==> config.mk <==
export PLATFORM = ihp-sg13g2
export DESIGN_NAME = pio_irq_servicer
export DESIGN_NICKNAME = d
export VERILOG_FILES = /design/src/rtl/pio_irq_servicer_pkg.sv /design/src/rtl/pio_irq_servicer.sv
export SDC_FILE = /design/constraint.sdc
export NUM_CORES = 1
export LEC_CHECK = 0
export BUFFER_PORTS_ARGS = -buffer_cell sg13g2_buf_4
export CORE_AREA = 22 22 113 116
export DETAILED_ROUTE_END_ITERATION = 10
export DIE_AREA = 0 0 135 138
export PLACE_DENSITY = 0.83
export SYNTH_ARGS = -nofsm -noshare
export SYNTH_HDL_FRONTEND = slang
export SYNTH_SLANG_ARGS = --single-unit
==> constraint.sdc <==
create_clock -name clk -period 2.05 [get_ports clk]
set_clock_uncertainty 0.05 [all_clocks]
set_input_delay 0.205 -clock clk [delete_from_list [all_inputs] [get_ports clk]]
set_output_delay 0.205 -clock clk [all_outputs]
set_load 0.03 [all_outputs]
==> src/rtl/pio_irq_servicer_pkg.sv <==
// Shared types and constants for the button PIO interrupt servicer.
package pio_irq_servicer_pkg;

    // Service sequencer states
    typedef enum logic [2:0] {
        S_INIT,
        S_IDLE,
        S_RD_CAP,
        S_RD_LVL,
        S_CLR
    } state_t;

    // PIO slave register map
    localparam logic [1:0] ADDR_DATA = 2'd0;
    localparam logic [1:0] ADDR_MASK = 2'd2;
    localparam logic [1:0] ADDR_CAP  = 2'd3;

    localparam int unsigned COUNT_W = 16;
    localparam int unsigned BUS_W   = 32;

endpackage

==> src/rtl/pio_irq_servicer.sv <==
// Avalon-MM master servicing an edge-capturing button PIO.
// After reset it writes the PIO irq mask. On each irq it reads edge_capture,
// then the live input levels, clears exactly the captured bits, and offers one
// event downstream over a valid/ready handshake.
//
// Ports:
//   clk, reset          clock, synchronous active-high reset
//   pio_address         Avalon address to the PIO slave
//   pio_chipselect      Avalon chipselect
//   pio_write_n         Avalon write strobe, active low
//   pio_writedata       Avalon write data
//   pio_readdata        PIO readdata, valid one cycle after its address
//   pio_irq             PIO interrupt request
//   event_valid/ready   event handshake
//   event_edges         captured edge bits of the held event
//   event_level         input levels sampled during service
//   event_count         accepted events, saturating
module pio_irq_servicer
    import pio_irq_servicer_pkg::*;
#(
    parameter int unsigned      WIDTH         = 5,
    parameter logic [WIDTH-1:0] IRQ_MASK_INIT = 5'h1F
) (
    input  logic               clk,
    input  logic               reset,
    output logic [1:0]         pio_address,
    output logic               pio_chipselect,
    output logic               pio_write_n,
    output logic [BUS_W-1:0]   pio_writedata,
    input  logic [BUS_W-1:0]   pio_readdata,
    input  logic               pio_irq,
    output logic               event_valid,
    input  logic               event_ready,
    output logic [WIDTH-1:0]   event_edges,
    output logic [WIDTH-1:0]   event_level,
    output logic [COUNT_W-1:0] event_count
);

    state_t           state;
    logic [WIDTH-1:0] cap_r;
    logic [WIDTH-1:0] rd_bits;

    // Only the low WIDTH bits of the PIO readdata carry information
    logic [BUS_W-WIDTH-1:0] unused_rd_hi;

    assign rd_bits      = pio_readdata[WIDTH-1:0];
    assign unused_rd_hi = pio_readdata[BUS_W-1:WIDTH];

    // Sequencer: bus outputs are registered with the values of the state
    // being entered, so each read address is on the bus a full cycle before
    // its registered readdata is sampled.
    always_ff @(posedge clk) begin
        if (reset) begin
            state          <= S_INIT;
            pio_chipselect <= 1'b0;
            pio_write_n    <= 1'b1;
            pio_address    <= ADDR_CAP;
            pio_writedata  <= '0;
            event_valid    <= 1'b0;
            event_edges    <= '0;
            event_level    <= '0;
            event_count    <= '0;
            cap_r          <= '0;
        end else begin
            // Downstream acceptance; never coincides with S_CLR raising valid
            if (event_valid && event_ready) begin
                event_valid <= 1'b0;
                if (event_count != '1) begin
                    event_count <= event_count + COUNT_W'(1);
                end
            end

            case (state)
                S_INIT: begin
                    pio_chipselect <= 1'b1;
                    pio_write_n    <= 1'b0;
                    pio_address    <= ADDR_MASK;
                    pio_writedata  <= BUS_W'(IRQ_MASK_INIT);
                    state          <= S_IDLE;
                end
                S_IDLE: begin
                    pio_write_n <= 1'b1;
                    pio_address <= ADDR_CAP;
                    // A held event blocks service; the PIO keeps accumulating
                    if (pio_irq && !event_valid) begin
                        pio_chipselect <= 1'b1;
                        state          <= S_RD_CAP;
                    end else begin
                        pio_chipselect <= 1'b0;
                    end
                end
                S_RD_CAP: begin
                    pio_chipselect <= 1'b1;
                    pio_write_n    <= 1'b1;
                    pio_address    <= ADDR_DATA;
                    state          <= S_RD_LVL;
                end
                S_RD_LVL: begin
                    // Capture readback arrives now; clear exactly those bits
                    cap_r          <= rd_bits;
                    pio_chipselect <= 1'b1;
                    pio_write_n    <= 1'b0;
                    pio_address    <= ADDR_CAP;
                    pio_writedata  <= BUS_W'(rd_bits);
                    state          <= S_CLR;
                end
                S_CLR: begin
                    pio_chipselect <= 1'b0;
                    pio_write_n    <= 1'b1;
                    pio_address    <= ADDR_CAP;
                    // Spurious irq (empty capture) produces no event
                    if (cap_r != '0) begin
                        event_valid <= 1'b1;
                        event_edges <= cap_r;
                        event_level <= rd_bits;
                    end
                    state <= S_IDLE;
                end
                default: begin
                    state <= S_INIT;
                end
            endcase
        end
    end

endmodule

==> run_results.csv, run 1 <==
group,metric,value,unit
outcome,status,"finished, final reports clean",
sta,holdWs,0.110,ns
sta,tns,0,ns
routing,ant_nets,0,
layout,finalNetCount,400,
layout,utilization,0.636,
floorplanning,die_w,135,µm
sta,final_max_slew_viol_count,0,
critical_path,critPathRequiredTime,2.10,ns
yosys,ys_types,30,
layout,design_area,0.00524,mm²
place,dpl-instance-area,0.00508,mm²
place,dp.final_hpwl,6520,µm
yosys,synthTopCellsByArea,"dfrbpq_1, buf_1, a21oi_1, o21ai_1, nand2_1",
place,port_buffers,44,
layout,fill_cells,429,
critical_path,crit_fanout,8,
critical_path,path_class,"flip-flop to flip-flop",
place,place_ws,0.763,ns
grt,grt_pass1_vias,2003,
flow_run,drv_cap,0,
routing,via_count,1984,
sta,setup_viol,0,
cts,cts_tree,"built",
cts,cts_setup_buffers,0,
routing,drt_pass1_iterations,4,
critical_path,worst_ep_arrival_time,1.36,ns
grt,grt_pass1_wl,12600,µm
routing,wl_metal4,172,µm
sta,fmax,0.761,GHz
cts,root_buffer,"buf_4",
yosys,ys_warn_count,1,
cts,ctsResizeCount,0,
floorplanning,io_pins,99,
routing,dr_wl_metal3,3430,µm
cts,cts_hold_buffers,0,
routing,drt_iter0_markers,109,
sta,max_slew_margin,0.871,
floorplanning,start_util,0.501,
yosys,synth_top_cell_by_area,"dfrbpq_1",
cts,htree_levels,3,
power_and_ir_drop,p_leak,213,nW
cts,clock-sinks,44,
layout,drive_gt1_frac,0.156,
floorplanning,die_h,138,µm
floorplanning,tap_cells,0,
grt,antenna_found_initial,0,
cts,cts_inserted_buffers,9,
cts,clk_latency,0.23,ns
routing,drt-metal2-wl,4420,µm
sta,tightest_slew,0.323,ns
layout,areaGrowthSynthToFinish,26.9,%
sta,grt_setup_unrepaired,"false",
grt,grt_overflow,0,
cts,clkSlewWorstSetupHoldPaths,0.05,ns
sta,hold_viol,0,
floorplanning,rows,24,
layout,mostFrequentLayoutCell,"buf_4",
routing,vias_per_cell,5.42,
layout,final_cell_mix,"buf_4, dfrbpq_1, tiehi",
grt,grt_start_max_net_pins,9,
yosys,ys_ff_latch,44,
cts,cts.path.max_buffers,2,
yosys,avgSynthCellArea,15.7,µm²
yosys,ys_seq_area_frac,0.522,
sta,fin_ws,0.735,ns
sta,fin_crit_sh,0.641,
power_and_ir_drop,irDropWorstVdd,2260,µV
routing,wl,8020,µm
routing,drc,0,
yosys,yosysTopAreaCellShare,0.522,
layout,num_antenna_cells,0,
grt,track_usage,0.0604,
yosys,synthCells,263,
yosys,syn_area,0.00413,mm²
sta,drv_fanout,0,
min_path,hp-class,"input pin to flip-flop",
power_and_ir_drop,power.density,323,mW/mm²
place,globalplace.congestion,0.536,
critical_path,cp-start-kind,"flip-flop",
floorplanning,dieArea,0.0186,mm²
critical_path,end_kind,"flip-flop",
floorplanning,core-area,0.00823,mm²
sta,period_minus_slack,1.31,ns
routing,routedWlPerCell,21.9,µm
yosys,synth_flop_cell,"dfrbpq_1",
[cell type report]
class / instances / area (µm²) / area share
Inverter: 16 / 87.1 / 0.0166
Sequential cell: 44 / 2160 / 0.412
Tie cell: 71 / 515 / 0.0984
Multi-Input combinational cell: 163 / 1580 / 0.301
Clock buffer: 9 / 131 / 0.0249
Clock inverter: 4 / 21.8 / 0.00416
Timing Repair Buffer: 59 / 748 / 0.143
[critical path, cell delays in order (launching register included)]
cell and delay, ns:
dfrbpq_1 0.22, nand4_1 0.29, nor4_2 0.21, buf_1 0.21, a21oi_2 0.11, nor3_2 0.09
[state kept, by name (all words and copies together) (netlist names)]
register / flops
event_count: 16
cap_r: 5
event_edges: 5
event_level: 5
pio_writedata: 5
state: 3
pio_address: 2
event_valid: 1
pio_chipselect: 1
pio_write_n: 1
[cell families (layout without fill, tap and decap cells)]
logic type / Yosys count / count (layout) / share of synthesized area
compound gates: 62 / 62 / 0.151
xor+xnor: 1 / 1 / 0.00352
buf+inv: 54 / 88 / 0.0915
flops: 44 / 44 / 0.522
mux: 4 / 4 / 0.0176
other cells: 2 / 71 / 0.00352
simple gates: 96 / 96 / 0.211
[synth_stat cells, types with 2 or more instances]
master and number:
a21oi_1 27, a221oi_1 9, and2_1 3, buf_1 36
buf_4 2, dfrbpq_1 44, inv_1 16, mux2_1 4
nand2_1 23, nand2b_1 3, nand3_1 16, nand4_1 3
nor2_1 19, nor2b_1 4, nor3_1 9, nor4_1 4
nor4_2 2, o21ai_1 23, or2_1 2, or3_1 4
[layer usage]
layer / vias to the layer above / track usage / share of wire
Metal2: 893 / 0.159 / 0.55
Metal3: 39 / 0.0890 / 0.43
Metal4: 0 / 0.000991 / 0.021
Metal1: 1052 / - / -
Metal5: - / 0 / 0
[worst paths after layout]
path / to / cells after the start / from / slack, ns
worst max register to register: event_count[0] / 5 / event_count[10] / 0.74
worst max-delay path: event_count[0] / 5 / event_count[10] / 0.74
worst min register to register: event_edges[3] / 2 / event_edges[3] / 0.26
worst min-delay path: event_level[1] / 3 / pio_readdata[1] / 0.11
[through the flow]
stage	std cells	power [W]
6_report	366	0.00169
5_1_grt	366	0.00175
4_1_cts	366	0.00170
3_5_place_dp	353	0.00135
3_3_place_gp	353	0.00134
2_1_floorplan	332	0.00131
[power by group]
part | switching (W) | internal [W]
combinational | 0.000106 | 0.0000433
sequential | 0.00000938 | 0.00118
clock | 0.000188 | 0.000167
Note: power is estimated with default switching activity, not from simulation.
==> run 2, diff against run 1 <==
Settings changed: CORE_AREA 22 22 113 116 to 22 22 119 122, DIE_AREA 0 0 135 138 to 0 0 141 144, PLACE_DENSITY 0.83 to 0.78.
Clock period 2.05 ns to 1.1 ns, I/O delays scaled along.
==> run_results.csv, run 2 (synthesis gave the netlist of run 1 again) <==
group,metric,value,unit
outcome,status,"finished, violations left",
outcome,violations,"negative setup slack",
sta,max_slew_margin,0.908,
routing,wl,8900,µm
layout,areaGrowthSynthToFinish,37.7,%
floorplanning,io_pins,99,
critical_path,r2r-end,"event_count[10]",
layout,finalNetCount,441,
cts,clkSlewWorstSetupHoldPaths,0.05,ns
min_path,hp-class,"input pin to flip-flop",
routing,drt_iter0_markers,146,
floorplanning,dieArea,0.0203,mm²
sta,tightest_slew,0.230,ns
critical_path,timing.reg2reg.worst_path_depth,5,
power_and_ir_drop,p_leak,269,nW
cts,clk_latency,0.24,ns
sta,grt_setup_unrepaired,"true",
place,dp_cells,389,
layout,utilization,0.599,
power_and_ir_drop,power_frac_comb,0.092,
critical_path,crit_start,"event_count[11]",
grt,grt.busiest_layer,"Metal2",
power_and_ir_drop,p_clk_frac,0.224,
sta,fmax,0.909,GHz
cts,clock-sinks,44,
critical_path,cp_top_family,"simple AND/OR/NAND/NOR gates",
cts,cts_tree,"built",
layout,regMostFlops,"event_count",
sta,period_minus_slack,1.10,ns
cts,cts_inserted_buffers,9,
routing,vias_per_cell,5.05,
critical_path,cp-start-kind,"flip-flop",
power_and_ir_drop,irDropWorstVdd,5650,µV
flow_run,drv_cap,0,
critical_path,max_stage_delay,0.19,ns
floorplanning,die_h,144,µm
sta,hold_viol,0,
routing,drt_pass1_iterations,4,
layout,final-seq-area,0.00218,mm²
layout,largest_reg_flops,16,
cts,cts.path.max_buffers,2,
critical_path,endpoint,"event_count[10]",
routing,drt-metal2-wl,5210,µm
floorplanning,die_w,141,µm
cts,root_buffer,"buf_4",
routing,routedWlPerCell,21.7,µm
floorplanning,tap_cells,0,
power_and_ir_drop,pwr-share-seq,0.685,
critical_path,path_class,"flip-flop to flip-flop",
grt,grt_util_metal3,0.0863,
critical_path,critPathRequiredTime,1.17,ns
layout,fill_cells,506,
critical_path,crit_chain,"nand4_1, buf_1, nor2_1, nor3_1, mux2_1",
grt,use_metal4,0.000673,
sta,fin_crit_sh,1.00,
power_and_ir_drop,internal_power,0.00263,W
grt,grt_start_max_net_pins,9,
critical_path,path_depth,5,
routing,ant_nets,0,
grt,grt_overflow,0,
power_and_ir_drop,p_sw,0.000601,W
grt,grt_pass1_vias,2172,
routing,wl_metal4,188,µm
grt,track_usage,0.0613,
grt,use_metal2,0.167,
sta,drv_fanout,0,
grt,grt_pass1_wl,13900,µm
layout,mostFrequentLayoutCell,"buf_4",
routing,via_count,2070,
place,port_buffers,44,
floorplanning,rows,26,
power_and_ir_drop,p_sw_frac,0.186,
floorplanning,start_util,0.435,
critical_path,ff2ff_setup_slack,-0.00007,ns
layout,final_cell_count_no_fill,410,
sta,setup_viol,1,
layout,multiInputGateArea,0.00162,mm²
critical_path,worst-path-buf-inv,1,
critical_path,end_kind,"flip-flop",
routing,drc,0,
power_and_ir_drop,power.density,569,mW/mm²
critical_path,crit_fanout,4,
layout,final_cell_mix,"buf_4, buf_1, tiehi",
place,globalplace.congestion,0.512,
sta,holdWs,0.0218,ns
sta,tns,-0.0000702,ns
grt,antenna_found_initial,0,
critical_path,cp_slowest_cell,"dfrbpq_2",
routing,dr_wl_metal3,3500,µm
critical_path,worst_ep_arrival_time,1.17,ns
floorplanning,core-area,0.00948,mm²
layout,drive_gt1_frac,0.202,
sta,final_max_slew_viol_count,0,
sta,fin_ws,-0.0000702,ns
layout,num_antenna_cells,0,
critical_path,reg2reg_from,"event_count[11]",
cts,htree_levels,3,
place,place_ws,-0.0259,ns
place,dp.final_hpwl,7270,µm
run 2: cell count changes in the layout (fill, tap and decap cells not counted), sizes merged:
| cell | change |
|---|---|
| buf | +40 |
| dlygate4sd3 | +4 |
run 2: final cells by class:
cell class / instances / share of cell area
repair buffers: 100 / 0.194
tie cells: 71 / 0.0907
multi-input cells: 163 / 0.285
clock inverters: 4 / 0.00383
inverters: 16 / 0.0153
flip-flops and latches: 44 / 0.384
clock buffers: 12 / 0.0268
run 2: power by group through the flow:
stage	sequential, W	combinational (W)	clock, W
3_3_place_gp	0.00224	0.000272	0
6_report	0.00221	0.000296	0.000723
3_5_place_dp	0.00224	0.000279	0
4_1_cts	0.00221	0.000282	0.000748
5_1_grt	0.00221	0.000328	0.000815
2_1_floorplan	0.00226	0.000180	0
run 2: worst register-to-register path, stage delays in order, from the launching register on:
cell      delay [ns]
dfrbpq_2        0.19
nand4_1         0.19
buf_1           0.14
nor2_1          0.19
nor3_1          0.09
mux2_1          0.14
run 2: metal layers:
| metal | vias to the layer above | share of wire |
|---|---|---|
| Metal1 | 1141 | - |
| Metal2 | 887 | 0.59 |
| Metal3 | 42 | 0.39 |
| Metal4 | 0 | 0.021 |
| Metal5 | - | 0 |
run 2: through the flow:
| stage | total power, W | area [µm²] |
|---|---|---|
| final | 0.00323 | 5680 |
| after global routing | 0.00336 | 5680 |
| after CTS | 0.00324 | 5610 |
| after detailed placement | 0.00252 | 5410 |
| after global placement | 0.00251 | 5410 |
| after floorplan | 0.00244 | 4670 |
run 2: worst min path at each step:
stage / from / to / slack [ns] / cells past startpoint
detailed placement: event_edges[2] / event_edges[2] / 0.25 / 2
CTS: pio_readdata[2] / cap_r[2] / 0.003 / 3
finish: pio_readdata[4] / cap_r[4] / 0.02 / 3
floorplan: pio_readdata[0] / event_level[0] / 0.17 / 2
global route: pio_readdata[4] / cap_r[4] / 0.005 / 3
global placement: event_count[6] / event_count[6] / 0.24 / 1
run 2: what timing repair did:
item	4_1_cts	5_1_grt
endpoints found under the setup margin	3	23
hold endpoints to repair	1	4
hold buffers	1	3
setup buffers	0	1
resized for setup	1	6
pin swaps	2	3
